--- config.mk ---
export PLATFORM = ihp-sg13g2
export DESIGN_NAME = mem_stage
export DESIGN_NICKNAME = d
export VERILOG_FILES = /design/src/rtl/mem_stage_pkg.sv /design/src/rtl/mem_access_ctrl.sv /design/src/rtl/mem_stage.sv
export SDC_FILE = /design/constraint.sdc
export NUM_CORES = 1
export LEC_CHECK = 0
export ABC_AREA = 1
export CORE_MARGIN = 20
export CORE_UTILIZATION = 56
export DETAILED_ROUTE_END_ITERATION = 16
export DONT_BUFFER_PORTS = 1
export PLACE_DENSITY_LB_ADDON = 0.25
export SETUP_SLACK_MARGIN = 0.3
export SYNTH_ARGS = -nofsm -noshare
export SYNTH_HDL_FRONTEND = slang
export SYNTH_SLANG_ARGS = --single-unit
--- constraint.sdc ---
create_clock -name clk -period 4.1 [get_ports clk]
set_input_delay 0.41 -clock clk [delete_from_list [all_inputs] [get_ports clk]]
set_output_delay 0.41 -clock clk [all_outputs]
set_load 0.05 [all_outputs]
--- src/rtl/mem_stage_pkg.sv ---
// Shared MEM-stage types: handshake FSM states, word/register widths, MEM/WB layout.
// The default memory timeout is defined here so the pipeline top and the sub-module agree on it.
package mem_stage_pkg;

  localparam int WORD_W             = 32;
  localparam int REG_W              = 5;
  localparam int TIMEOUT_CYCLES_DEF = 255;

  typedef logic [WORD_W-1:0] word_t;
  typedef logic [REG_W-1:0]  reg_idx_t;

  typedef enum logic [1:0] {
    ST_IDLE   = 2'd0,
    ST_ACCESS = 2'd1,
    ST_DONE   = 2'd2
  } mem_state_t;

  typedef struct packed {
    logic     reg_write;
    logic     mem_to_reg;
    word_t    read_data;
    word_t    alu_out;
    reg_idx_t write_reg;
  } mem_wb_t;

endpackage

--- src/rtl/mem_access_ctrl.sv ---
// Data-memory handshake FSM (IDLE/ACCESS/DONE) with load buffer; stalls from request until ack, min 2 cycles.
// Optional ACCESS wait counter and sticky error under MEM_TIMEOUT_EN; state updates on the falling clock edge.
module mem_access_ctrl
  import mem_stage_pkg::*;
#(
  parameter int TIMEOUT_CYCLES = TIMEOUT_CYCLES_DEF
) (
  input  logic              clk,
  input  logic              rst,
  input  logic              i_mem_read,
  input  logic              i_mem_write,
  input  logic [WORD_W-1:0] i_addr,
  input  logic [WORD_W-1:0] i_wdata,
  input  logic              i_ack,
  input  logic [WORD_W-1:0] i_rdata,
  output logic              o_req,
  output logic              o_we,
  output logic [WORD_W-1:0] o_addr,
  output logic [WORD_W-1:0] o_wdata,
  output logic              o_stall,
  output logic              o_done,
  output logic [WORD_W-1:0] o_load_data,
  output logic              o_err
);

  mem_state_t r_state;
  mem_state_t w_next;
  logic       r_req;
  logic       r_we;
  word_t      r_addr;
  word_t      r_wdata;
  word_t      r_load;
  logic       w_memop;
  logic       w_start;
  logic       w_timeout;

  assign w_memop = i_mem_read | i_mem_write;
  // Reset must silence the request at once even if EX/MEM still holds a memory op.
  assign w_start = w_memop & ~rst;

`ifdef MEM_TIMEOUT_EN
  localparam int CNT_W = $clog2(TIMEOUT_CYCLES + 1);

  logic [CNT_W-1:0] r_cnt;
  logic             r_err;

  assign w_timeout = (r_state == ST_ACCESS) & ~i_ack & (r_cnt == CNT_W'(TIMEOUT_CYCLES - 1));

  always_ff @(negedge clk or posedge rst) begin
    if (rst) begin
      r_cnt <= '0;
    end else if (r_state != ST_ACCESS) begin
      r_cnt <= '0;
    end else if (!i_ack) begin
      r_cnt <= r_cnt + CNT_W'(1);
    end
  end

  always_ff @(negedge clk or posedge rst) begin
    if (rst) begin
      r_err <= 1'b0;
    end else if (w_timeout) begin
      r_err <= 1'b1;
    end
  end

  assign o_err = r_err;
`else
  assign w_timeout = 1'b0;
  assign o_err     = (TIMEOUT_CYCLES < 0);
`endif

  always_ff @(negedge clk or posedge rst) begin
    if (rst) begin
      r_state <= ST_IDLE;
    end else begin
      r_state <= w_next;
    end
  end

  always_comb begin
    w_next = r_state;
    case (r_state)
      ST_IDLE:   if (w_memop) w_next = ST_ACCESS;
      ST_ACCESS: if (i_ack || w_timeout) w_next = ST_DONE;
      ST_DONE:   w_next = ST_IDLE;
      default:   w_next = ST_IDLE;
    endcase
  end

  always_comb begin
    o_req   = r_req;
    o_we    = r_we;
    o_addr  = r_addr;
    o_wdata = r_wdata;
    o_stall = 1'b0;
    o_done  = 1'b0;
    case (r_state)
      ST_IDLE: begin
        if (w_start) begin
          o_req   = 1'b1;
          o_we    = i_mem_write;
          o_addr  = i_addr;
          o_wdata = i_wdata;
          o_stall = 1'b1;
        end
      end
      ST_ACCESS: o_stall = 1'b1;
      ST_DONE:   o_done  = 1'b1;
      default:   o_stall = 1'b0;
    endcase
  end

  always_ff @(negedge clk or posedge rst) begin
    if (rst) begin
      r_req   <= 1'b0;
      r_we    <= 1'b0;
      r_addr  <= '0;
      r_wdata <= '0;
      r_load  <= '0;
    end else begin
      case (r_state)
        ST_IDLE: begin
          if (w_memop) begin
            r_req   <= 1'b1;
            r_we    <= i_mem_write;
            r_addr  <= i_addr;
            r_wdata <= i_wdata;
          end
        end
        ST_ACCESS: begin
          if (i_ack) begin
            r_req  <= 1'b0;
            r_we   <= 1'b0;
            r_load <= i_rdata;
          end else if (w_timeout) begin
            r_req  <= 1'b0;
            r_we   <= 1'b0;
            r_load <= '0;
          end
        end
        default: r_req <= 1'b0;
      endcase
    end
  end

  assign o_load_data = r_load;

endmodule

--- src/rtl/mem_stage.sv ---
// MEM pipeline stage: branch resolve, data-memory access via mem_access_ctrl, MEM/WB register (falling edge).
// Non-memory ops take one cycle; memory ops stall upstream until ack. MEM_TIMEOUT_EN enables the access timeout.
module mem_stage
  import mem_stage_pkg::*;
#(
  parameter int TIMEOUT_CYCLES = TIMEOUT_CYCLES_DEF
) (
  input  logic              clk,
  input  logic              rst,
  input  logic              ex_mem_Branch,
  input  logic              ex_mem_MemRead,
  input  logic              ex_mem_MemWrite,
  input  logic              ex_mem_RegWrite,
  input  logic              ex_mem_MemtoReg,
  input  logic              ex_mem_zero,
  input  logic [WORD_W-1:0] ex_mem_ALU_out,
  input  logic [WORD_W-1:0] ex_mem_read_reg_data_2,
  input  logic [WORD_W-1:0] ex_mem_adder2_result,
  input  logic [REG_W-1:0]  ex_mem_write_reg,
  output logic              dmem_req,
  output logic              dmem_we,
  output logic [WORD_W-1:0] dmem_addr,
  output logic [WORD_W-1:0] dmem_wdata,
  input  logic              dmem_ack,
  input  logic [WORD_W-1:0] dmem_rdata,
  output logic              stall,
  output logic              PCSrc,
  output logic [WORD_W-1:0] branch_target,
  output logic              mem_wb_RegWrite,
  output logic              mem_wb_MemtoReg,
  output logic [WORD_W-1:0] mem_wb_read_data,
  output logic [WORD_W-1:0] mem_wb_ALU_out,
  output logic [REG_W-1:0]  mem_wb_write_reg,
  output logic              mem_err
);

  mem_wb_t r_mem_wb;
  logic    w_stall;
  logic    w_done;
  word_t   w_load;

  assign PCSrc         = ex_mem_Branch & ex_mem_zero;
  assign branch_target = ex_mem_adder2_result;

  mem_access_ctrl #(
    .TIMEOUT_CYCLES(TIMEOUT_CYCLES)
  ) u_access (
    .clk        (clk),
    .rst        (rst),
    .i_mem_read (ex_mem_MemRead),
    .i_mem_write(ex_mem_MemWrite),
    .i_addr     (ex_mem_ALU_out),
    .i_wdata    (ex_mem_read_reg_data_2),
    .i_ack      (dmem_ack),
    .i_rdata    (dmem_rdata),
    .o_req      (dmem_req),
    .o_we       (dmem_we),
    .o_addr     (dmem_addr),
    .o_wdata    (dmem_wdata),
    .o_stall    (w_stall),
    .o_done     (w_done),
    .o_load_data(w_load),
    .o_err      (mem_err)
  );

  assign stall = w_stall;

  // A stalled cycle retires nothing: only the write enable is squashed, the rest holds.
  always_ff @(negedge clk or posedge rst) begin
    if (rst) begin
      r_mem_wb <= '0;
    end else if (w_stall) begin
      r_mem_wb.reg_write <= 1'b0;
    end else begin
      r_mem_wb.reg_write  <= ex_mem_RegWrite;
      r_mem_wb.mem_to_reg <= ex_mem_MemtoReg;
      r_mem_wb.alu_out    <= ex_mem_ALU_out;
      r_mem_wb.write_reg  <= ex_mem_write_reg;
      if (w_done && ex_mem_MemRead && !ex_mem_MemWrite) begin
        r_mem_wb.read_data <= w_load;
      end
    end
  end

  assign mem_wb_RegWrite  = r_mem_wb.reg_write;
  assign mem_wb_MemtoReg  = r_mem_wb.mem_to_reg;
  assign mem_wb_read_data = r_mem_wb.read_data;
  assign mem_wb_ALU_out   = r_mem_wb.alu_out;
  assign mem_wb_write_reg = r_mem_wb.write_reg;

endmodule

### Yosys cells after proc, flatten, opt, wreduce, memory -nomap -nowiden

Cells that the tools add are included.

* bitwise operators: 5
* multiplexer cells: 21
* reductions and logical operators: 10
* equal/unequal tests: 4

Operator list (count)
* two-way mux 32 bit: 5
* two-way mux 1 bit: 10
* AND reduction 2 bit: 4
* one-hot mux 1 bit (2 select lines): 3
* two-way mux 2 bit: 2
* one-hot mux 2 bit (2 select lines): 1
* AND reduction 3 bit: 1
* AND 1 bit: 2
* == test 2 x 1 -> 1 bit (second input constant): 1
* == test 2 bit (second input constant): 1
* logical AND 1 bit: 2
* zero test 2 bit: 1
* != test 2 x 1 -> 1 bit (second input constant): 1
* != test 2 bit (second input constant): 1
* inverter 1 bit: 2
* nonzero test 2 bit: 1
* zero test 1 bit: 1
* bitwise OR 1 bit: 1

* word-level logic and storage cells: 51
* bits in registers: 171
* bits of input ports: 142
* output and inout port bits: 172

### Depth between registers and ports, before layout

Gate-level depths: netlist of run 1.

* depth in word-level cells: 6
* gate-level depth with buffers: 8
* depth with buffers taken out: 6

### By module

From an unflattened synthesis of run 1, not the netlist that was laid out.

* cells, all modules: 915
* area, all modules: 14573.3 sq um

By module, submodules not included
* mem_access_ctrl: times used 1, seq. area each 4849.9 sq um, area an instance 9224.4 sq um, cells an instance 655
* mem_stage: times used 1, seq. area each 3478.2 sq um, area an instance 5348.9 sq um, cells an instance 260

==> impl_metrics.py, run 1 <==
metrics = {
    "sta": {
        "finalSetupViolCount": 0,
        "fmax_ghz": 0.249,
        "final_hold_viol_count": 0,
        "hold_slack_ps": 287,
        "rsz0062_at_grt": "true",
        "slew_headroom_pct": 87.9,
        "drv_slew": 0,
        "drv_fanout": 1,
        "skew_ps": 19.5,
        "tightest_slew_ps": 302,
        "min_period_ps": 4020,
        "post-route-period-util_pct": 98.0,
    },
    "pwr": {
        "ir_drop_mv": 7.46,
        "seqPwrFrac_pct": 46.9,
        "p_leak_nw": 545,
        "combPwrFrac_pct": 29.2,
        "internal-power_mw": 5.62,
        "switching_share_pct": 37.0,
        "clkPwrFrac_pct": 23.8,
        "power.density_nw_per_um2": 479,
        "total_power_mw": 8.92,
        "switchingPower_mw": 3.30,
    },
    "setup_path": {
        "crit_path_max_incr_delay_ps": 260,
        "worstSetupPathDepth": 42,
        "reg2regPathDepth": 42,
        "path_common_cell": "buf_1",
        "cp.required_ps": 6390,
        "start_kind": "flop",
        "crit_path_top_delay_cell": "nand2_1",
        "crit_type": "reg -> reg",
        "critical_path.top_delay_family": "buffers and inverters",
        "worstPathMaxFanout": 8,
        "critPathBufInv": 39,
        "arrival_ps": 6310,
        "end_kind": "flop",
    },
    "run_status": {
        "status": "finished with violations",
        "violations": "max-fanout violations",
    },
    "flow_run": {
        "maxCapViolCount": 0,
    },
    "logic_synthesis": {
        "syn_area_um2": 14300,
        "ys_seq_elements": 170,
        "yosys.area.top_type": "dfrbpq_1",
        "synth_common_cells": "190 x nand2_1, 170 x dfrbpq_1, 146 x o21ai_1",
        "yosysUniqueCellTypes": 18,
        "yosysWarningCount": 1,
        "yosysMostFrequentCell": "nand2_1",
        "synth_cells": 880,
        "synth_fp_nets": 1022,
        "synth_area_per_cell_um2": 16.2,
        "ys_seq_area_share_pct": 58.4,
        "synthTopCellsByArea": "dfrbpq_1 58%, nand2_1 9.7%, o21ai_1 9.3%, inv_1 3.9%, a21oi_1 3.1%",
        "ys.flop_type": "dfrbpq_1",
        "synth_top_cell_area_share_pct": 58.4,
    },
    "drt": {
        "wirelength_mm": 35.9,
        "num_vias": 7407,
        "antenna_left": 0,
        "viasPerCell": 5.91,
        "firstDrtPassIters": 5,
        "drc": 0,
        "avgRoutedWirePerCell_um": 28.6,
        "drt_iter0_markers": 440,
    },
    "cts": {
        "root_buffer": "buf_8",
        "cts_sinks": 170,
        "cts_buffer_depth": 3,
        "clk_pin_slew_ps": 30,
        "htree_levels": 5,
        "numCtsBuffers": 49,
        "cts_tree": "done",
        "postCtsHoldBufs": 0,
        "clk_latency_ps": 400,
    },
    "die": {
        "die_h_um": 200,
        "tap_cells": 0,
        "die_w_um": 200,
        "start_util_pct": 57.7,
        "core_um2": 24700,
        "fp-row-count": 41,
        "dieArea_um2": 39800,
        "floorplan.io_pins": 314,
    },
    "grt": {
        "track_usage_pct": 11.0,
        "grt_overflow_total": 0,
        "antenna_found_initial": 0,
        "grt_max_degree": 17,
        "grt_pass1_vias": 6812,
        "grt_pass1_wl_mm": 49.7,
    },
    "cells_and_area": {
        "nets": 1388,
        "fillers": 1006,
        "antenna_cells": 0,
        "drive_above_1_share_pct": 16.9,
        "area_delta_synth_final_pct": 30.7,
    },
    "placed_design": {
        "portBuffers": 0,
        "dpl.hpwl_mm": 23.8,
        "place.gp.congestion": 0.560,
    },
    "worst_hold_path": {
        "hold_path_class": "reg -> reg",
        "hold_depth": 2,
    },
}
-- area by class of cell --
type                    instances  area (µm²)  share of cell area, %
flip-flops and latches        170        8330                   44.7
repair buffers                236        2840                   15.3
tie cells                       1        7.26                 0.0390
clock inverters               180         980                   5.26
inverters                     103         575                   3.09
multi-input cells             515        4390                   23.6
clock buffers                  49        1500                   8.07
-- placed cells by master (no fill, tap or decap), drive strengths merged --
master / instances
buf: 285
inv: 283
nand2: 229
dfrbpq: 170
o21ai: 146
nor2: 49
a21oi: 48
nand3: 41
nand4: 1
nor2b: 1
tielo: 1
-- worst reg2reg max path: cells and delay by family, from the launching register on --
family	cells	stage delay, ps
AO/OA/AOI/OAI	1	130
AND/OR/NAND/NOR	2	320
flip-flops	1	190
buffers and inverters	39	3220
-- final timing paths --
check,from,slack [ps],end
min reg2reg,u_access.r_wdata[2]$_DFFE_NP0P_,290,u_access.r_wdata[2]$_DFFE_NP0P_
min,u_access.r_wdata[2]$_DFFE_NP0P_,290,u_access.r_wdata[2]$_DFFE_NP0P_
max,u_access.r_state[1]$_DFFE_NP0P_,80,u_access.r_wdata[10]$_DFFE_NP0P_
max in group asynchronous,rst,800,mem_wb_ALU_out[6]$_DFFE_NP0N_
max reg2reg,u_access.r_state[1]$_DFFE_NP0P_,80,u_access.r_wdata[10]$_DFFE_NP0P_
min in group asynchronous,rst,2210,mem_wb_read_data[29]$_DFFE_NP0P_
-- logic make-up after synthesis --
logic type / after synthesis / share of synthesized area, %
AND/OR/NAND/NOR: 321 / 17.9
AO/OA/AOI/OAI: 194 / 12.3
buffers and inverters: 194 / 11.3
flip-flops: 170 / 58.4
other: 1 / 0.0509
-- power groups by stage --
stage | registers [mW] | logic, mW | clock network (mW)
finish | 4.19 | 2.61 | 2.13
global placement | 4.19 | 1.92 | 0.178
detailed placement | 4.20 | 1.98 | 0.178
floorplan | 4.06 | 1.63 | 0.178
CTS | 4.20 | 2.28 | 2.10
global route | 4.24 | 2.81 | 2.29
-- layer usage --
layer / global-route usage [%] / routed length [µm] / vias up
Metal2: 29.1 / 19100 / 3419
Metal4: 0.629 / 2570 / 4
Metal1: - / - / 3639
Metal5: 0 / 2 / -
Metal3: 15.8 / 14200 / 345
-- per-stage QoR --
| stage | TNS [ps] | util, % | area [µm²] | std cells | setup slack [ps] |
|---|---|---|---|---|---|
| finish | 0 | 75.4 | 18600 | 1254 | 81.8 |
| global route | -9230 | 75.4 | 18600 | 1254 | -312 |
| CTS | 0 | 72.1 | 17800 | 1202 | 249 |
| detailed placement | 0 | 59.1 | 14600 | 970 | 303 |
| global placement | 0 | 59.1 | 14600 | 970 | 374 |
| floorplan | 0 | - | 14300 | 880 | 591 |
-- timing repair --
| action | CTS | global route |
|---|---|---|
| setup buffers | 4 | 52 |
| setup endpoints to repair | 67 | 67 |
| pin swaps | 14 | 21 |
| gates resized for setup | 151 | 63 |
(Power assumes the default switching activity.)
==> inputs of run 2 (changes only) <==
--- a/config.mk
+++ b/config.mk
@@ -10,7 +10,8 @@
 export CORE_UTILIZATION = 56
 export DETAILED_ROUTE_END_ITERATION = 16
 export DONT_BUFFER_PORTS = 1
-export PLACE_DENSITY_LB_ADDON = 0.25
+export PLACE_DENSITY = 0.78
+export RECOVER_POWER = 25
 export SETUP_SLACK_MARGIN = 0.3
 export SYNTH_ARGS = -nofsm -noshare
 export SYNTH_HDL_FRONTEND = slang
==> impl_metrics.py, run 2 (synthesis results as in run 1) <==
metrics = {
    "cts": {
        "clk_latency_ps": 420,
        "numCtsBuffers": 49,
        "cts_buffer_depth": 3,
        "root_buffer": "buf_8",
        "cts_tree": "done",
        "postCtsHoldBufs": 0,
        "htree_levels": 5,
        "clk_pin_slew_ps": 30,
        "cts_sinks": 170,
    },
    "pwr": {
        "ir_drop_mv": 5.17,
        "power.density_nw_per_um2": 480,
        "combPwrFrac_pct": 28.7,
        "seqPwrFrac_pct": 47.2,
        "clkPwrFrac_pct": 24.1,
        "switchingPower_mw": 3.30,
        "p_leak_nw": 566,
        "internal-power_mw": 5.58,
        "switching_share_pct": 37.1,
    },
    "grt": {
        "grt_max_degree": 17,
        "grt_pass1_vias": 6608,
        "antenna_found_initial": 0,
        "grt_pass1_wl_mm": 48.7,
        "grt_overflow_total": 0,
        "track_usage_pct": 10.8,
    },
    "drt": {
        "firstDrtPassIters": 5,
        "drc": 0,
        "num_vias": 7198,
        "wirelength_mm": 35.7,
        "avgRoutedWirePerCell_um": 28.8,
        "antenna_left": 0,
        "drt_iter0_markers": 492,
        "viasPerCell": 5.81,
    },
    "setup_path": {
        "end_kind": "output port",
        "cp.required_ps": 3690,
        "reg2reg_setup_slack_ps": 480,
        "reg2regPathDepth": 41,
        "start_kind": "flop",
        "arrival_ps": 3450,
        "worstPathMaxFanout": 8,
        "crit_path_end": "dmem_wdata[25]",
        "startpoint": "u_access.r_state[1]$_DFFE_NP0P_",
        "crit_type": "reg -> out",
        "r2r-end": "u_access.r_addr[0]$_DFFE_NP0P_",
        "reg2reg_from": "u_access.r_state[1]$_DFFE_NP0P_",
    },
    "placed_design": {
        "dpl_cell_area_um2": 14600,
        "dp_worst_setup_slack_ps": 444,
        "place.gp.congestion": 0.567,
        "dpl.hpwl_mm": 23.3,
        "portBuffers": 0,
    },
    "die": {
        "start_util_pct": 57.7,
        "die_h_um": 200,
        "fp-row-count": 41,
        "floorplan.io_pins": 314,
        "dieArea_um2": 39800,
        "die_w_um": 200,
        "core_um2": 24700,
        "tap_cells": 0,
    },
    "flow_run": {
        "maxCapViolCount": 0,
    },
    "run_status": {
        "status": "finished with violations",
        "violations": "max-fanout violations",
    },
    "cells_and_area": {
        "nets": 1373,
        "stdcell_area_um2": 18500,
        "final_util_pct": 74.8,
        "area_delta_synth_final_pct": 29.6,
        "drive_above_1_share_pct": 16.2,
        "antenna_cells": 0,
        "layout_commonest_cell": "inv_1",
        "final_cell_mix": "283 x inv_1, 189 x nand2_1, 168 x dfrbpq_1",
    },
    "sta": {
        "hold_slack_ps": 289,
        "rsz0062_at_grt": "true",
        "fin_ws_ps": 241,
        "slew_headroom_pct": 87.8,
        "finalSetupViolCount": 0,
        "timing.setup.tns_ps": 0,
        "drv_slew": 0,
        "drv_fanout": 1,
        "skew_ps": 36.0,
        "tightest_slew_ps": 306,
        "final_hold_viol_count": 0,
    },
    "worst_hold_path": {
        "hold_path_class": "reg -> reg",
    },
}
## run 2: cell count changes in the layout (fill, tap and decap cells not counted), sizes merged
| cell | previous run | this run |
|---|---|---|
| buf | 285 | 270 |
## run 2: worst min-delay path by stage
stage / start / endpoint / slack (ps) / depth (start not counted)
4_1_cts: u_access.o_load_data[22]$_DFFE_NP0P_ / mem_wb_read_data[22]$_DFFE_NP0P_ / 290 / 2
3_3_place_gp: u_access.r_addr[6]$_DFFE_NP0P_ / u_access.r_addr[6]$_DFFE_NP0P_ / 280 / 2
2_1_floorplan: u_access.r_addr[0]$_DFFE_NP0P_ / u_access.r_addr[0]$_DFFE_NP0P_ / 270 / 2
5_1_grt: u_access.r_addr[5]$_DFFE_NP0P_ / u_access.r_addr[5]$_DFFE_NP0P_ / 300 / 2
3_5_place_dp: u_access.r_wdata[2]$_DFFE_NP0P_ / u_access.r_wdata[2]$_DFFE_NP0P_ / 280 / 2
6_report: u_access.o_load_data[22]$_DFFE_NP0P_ / mem_wb_read_data[22]$_DFFE_NP0P_ / 290 / 2
## run 2: final cells by class
class,instances,area (µm²)
clock inverters,180,980
repair buffers,221,2720
fillers,937,6230
multi-input cells,515,4370
flip-flops and latches,170,8330
tie cells,1,7.26
clock buffers,49,1500
inverters,103,561
## run 2: stage by stage
stage / power (mW) / cells
2_1_floorplan: 5.87 / 880
3_3_place_gp: 6.31 / 967
3_5_place_dp: 6.37 / 967
4_1_cts: 8.51 / 1199
5_1_grt: 9.27 / 1239
6_report: 8.87 / 1239
## run 2: timing repair
item | 4_1_cts | 5_1_grt
endpoints found under the hold margin | 0 | 0
gates resized for setup | 114 | 77
setup endpoints to repair | 67 | 64
pin swaps | 14 | 24
setup buffers | 4 | 40
## run 2: layer usage
metal / vias to the layer above / global-route usage (%) / wire, µm
Metal4: 2 / 0.550 / 1980
Metal1: 3599 / - / -
Metal5: - / 0 / 2
Metal3: 292 / 16.2 / 14600
Metal2: 3305 / 27.9 / 19000
## run 2: power by group through the flow
stage	Combinational [mW]	Clock [mW]	Sequential [mW]
after floorplan	1.63	0.178	4.06
after global placement	1.95	0.178	4.18
after detailed placement	2.00	0.178	4.20
after CTS	2.22	2.11	4.19
after global routing	2.74	2.28	4.24
final	2.55	2.14	4.19
## run 2: critical path, stage by stage (launching register included)
cell and delay (ps):
dfrbpq_2 190, nor2_2 70, nand3_1 80, buf_4 110, buf_16 90, buf_16 80, buf_16 70, o21ai_1 150
buf_4 180
==> inputs of run 3 (changes only) <==
--- a/config.mk
+++ b/config.mk
@@ -7,10 +7,10 @@
 export LEC_CHECK = 0
 export ABC_AREA = 1
 export CORE_MARGIN = 20
-export CORE_UTILIZATION = 56
+export CORE_UTILIZATION = 60
 export DETAILED_ROUTE_END_ITERATION = 16
 export DONT_BUFFER_PORTS = 1
-export PLACE_DENSITY = 0.78
+export PLACE_DENSITY_LB_ADDON = 0.25
 export RECOVER_POWER = 25
 export SETUP_SLACK_MARGIN = 0.3
 export SYNTH_ARGS = -nofsm -noshare
==> constraint.sdc (replaced) <==
create_clock -name clk -period 4.8 [get_ports clk]
set_input_delay 0.48 -clock clk [delete_from_list [all_inputs] [get_ports clk]]
set_output_delay 0.48 -clock clk [all_outputs]
set_load 0.05 [all_outputs]
==> impl_metrics.py, run 3 (synthesis results as in run 1) <==
metrics = {
    "placed_design": {
        "placedCellCount": 967,
        "portBuffers": 0,
        "place.gp.congestion": 0.577,
        "dpl.hpwl_mm": 24.5,
    },
    "setup_path": {
        "end_kind": "output port",
        "critPathBufInv": 3,
        "worstPathMaxFanout": 7,
        "crit_path_top_delay_cell": "a21oi_1",
        "cp.required_ps": 4320,
        "start_kind": "flop",
        "arrival_ps": 3970,
        "crit_type": "reg -> out",
        "crit_path_max_incr_delay_ps": 420,
        "critical_path.top_delay_family": "compound AO/OA/AOI/OAI gates",
        "crit_chain": "nor2_2 -> nand3_1 -> buf_4 -> buf_1 -> buf_1 -> nor2_1 -> a21oi_1",
        "reg2reg_setup_slack_ps": 3470,
        "path_common_cell": "buf_1",
    },
    "sta": {
        "final_hold_viol_count": 0,
        "rsz0062_at_grt": "true",
        "drv_fanout": 1,
        "skew_ps": 19.1,
        "finalSetupViolCount": 0,
        "tightest_slew_ps": 546,
        "slew_headroom_pct": 78.2,
        "drv_slew": 0,
        "timing.setup.tns_ps": 0,
    },
    "pwr": {
        "seqPwrFrac_pct": 50.3,
        "p_leak_nw": 502,
        "total_power_mw": 7.10,
        "power.density_nw_per_um2": 415,
        "ir_drop_mv": 6.40,
        "clkPwrFrac_pct": 25.4,
        "internal-power_mw": 4.43,
        "combPwrFrac_pct": 24.4,
        "switchingPower_mw": 2.66,
        "switching_share_pct": 37.5,
    },
    "drt": {
        "num_vias": 6911,
        "drc": 0,
        "drt_iter0_markers": 414,
        "antenna_left": 0,
        "firstDrtPassIters": 4,
        "wirelength_mm": 32.7,
        "avgRoutedWirePerCell_um": 27.3,
        "viasPerCell": 5.77,
    },
    "cells_and_area": {
        "area_delta_synth_final_pct": 19.9,
        "nets": 1331,
        "fin_cells": 1197,
        "drive_above_1_share_pct": 11.4,
        "antenna_cells": 0,
        "layout_commonest_cell": "inv_1",
        "final_cell_mix": "283 x inv_1, 190 x nand2_1, 170 x dfrbpq_1",
    },
    "die": {
        "die_w_um": 194,
        "floorplan.io_pins": 314,
        "tap_cells": 0,
        "die_h_um": 194,
        "core_um2": 23200,
        "fp-row-count": 40,
        "dieArea_um2": 37700,
        "start_util_pct": 61.4,
    },
    "worst_hold_path": {
        "hold_path_class": "reg -> reg",
    },
    "run_status": {
        "violations": "max-fanout violations",
        "status": "finished with violations",
    },
    "grt": {
        "gr-usage-metal2_pct": 30.4,
        "grt_max_degree": 17,
        "use_metal4_pct": 0.192,
        "grt_pass1_vias": 6647,
        "track_usage_pct": 11.2,
        "grt_overflow_total": 0,
        "top_usage_layer": "Metal2",
        "gr-usage-metal3_pct": 15.9,
        "grt_pass1_wl_mm": 47.8,
        "antenna_found_initial": 0,
    },
    "cts": {
        "numCtsBuffers": 49,
        "htree_levels": 5,
        "cts_buffer_depth": 3,
        "postCtsHoldBufs": 0,
        "cts_sinks": 170,
        "clk_pin_slew_ps": 30,
        "root_buffer": "buf_8",
        "clk_latency_ps": 400,
        "cts_tree": "done",
    },
    "flow_run": {
        "maxCapViolCount": 0,
    },
}
[run 3: cell types whose count changed in the layout (fill, tap and decap cells not counted), sizes merged]
cell	previous run	this run
buf	270	228
[run 3: area by class of cell]
type | count | area [µm²]
clock buffers | 49 | 1500
flip-flops and latches | 170 | 8330
fillers | 1028 | 6130
multi-input cells | 515 | 4310
repair buffers | 179 | 1400
clock inverters | 180 | 980
tie cells | 1 | 7.26
inverters | 103 | 561
[run 3: worst min-delay path, cell delays in order, from the launching register on]
cell and delay, ps:
dfrbpq_1 170, nand2_1 40, o21ai_1 40
[run 3: metal layers]
| metal | up-vias | wire length, µm |
|---|---|---|
| Metal1 | 3516 | - |
| Metal2 | 3186 | 17900 |
| Metal3 | 209 | 13500 |
| Metal4 | 0 | 1260 |
| Metal5 | - | 0 |
[run 3: path summary, 6_finish.rpt]
check	from	endpoint	cells past startpoint
setup / recovery	u_access.r_state[1]$_DFFE_NP0P_	dmem_wdata[6]	7
hold / removal	u_access.r_wdata[30]$_DFFE_NP0P_	u_access.r_wdata[30]$_DFFE_NP0P_	2
setup reg to reg	u_access.r_state[1]$_DFFE_NP0P_	mem_wb_ALU_out[11]$_DFFE_NP0N_	7
hold reg to reg	u_access.r_wdata[30]$_DFFE_NP0P_	u_access.r_wdata[30]$_DFFE_NP0P_	2
max in group asynchronous	rst	mem_wb_read_data[24]$_DFFE_NP0P_	6
min in group asynchronous	rst	mem_wb_read_data[29]$_DFFE_NP0P_	2
[run 3: timing repair]
| item | in CTS | in global routing |
|---|---|---|
| endpoints found under the setup margin | 64 | 47 |
| pin swaps | 1 | 1 |
| gates resized for setup | 0 | 43 |
| setup buffers | 2 | 0 |
[run 3: stage by stage]
stage	util (%)	instance area, µm²	hold WS (ps)	setup WS (ps)
floorplan	-	14300	268	512
finish	73.6	17100	287	354
CTS	73.3	17000	290	302
global route	73.6	17100	300	238
detailed placement	62.5	14500	282	519
global placement	62.5	14500	279	649
[run 3: power by group through the flow]
stage / clock network, mW / registers (mW) / logic [mW]
2_1_floorplan: 0.152 / 3.47 / 1.39
3_3_place_gp: 0.152 / 3.57 / 1.60
3_5_place_dp: 0.152 / 3.59 / 1.67
4_1_cts: 1.79 / 3.58 / 1.69
5_1_grt: 1.93 / 3.62 / 1.89
6_report: 1.80 / 3.57 / 1.73
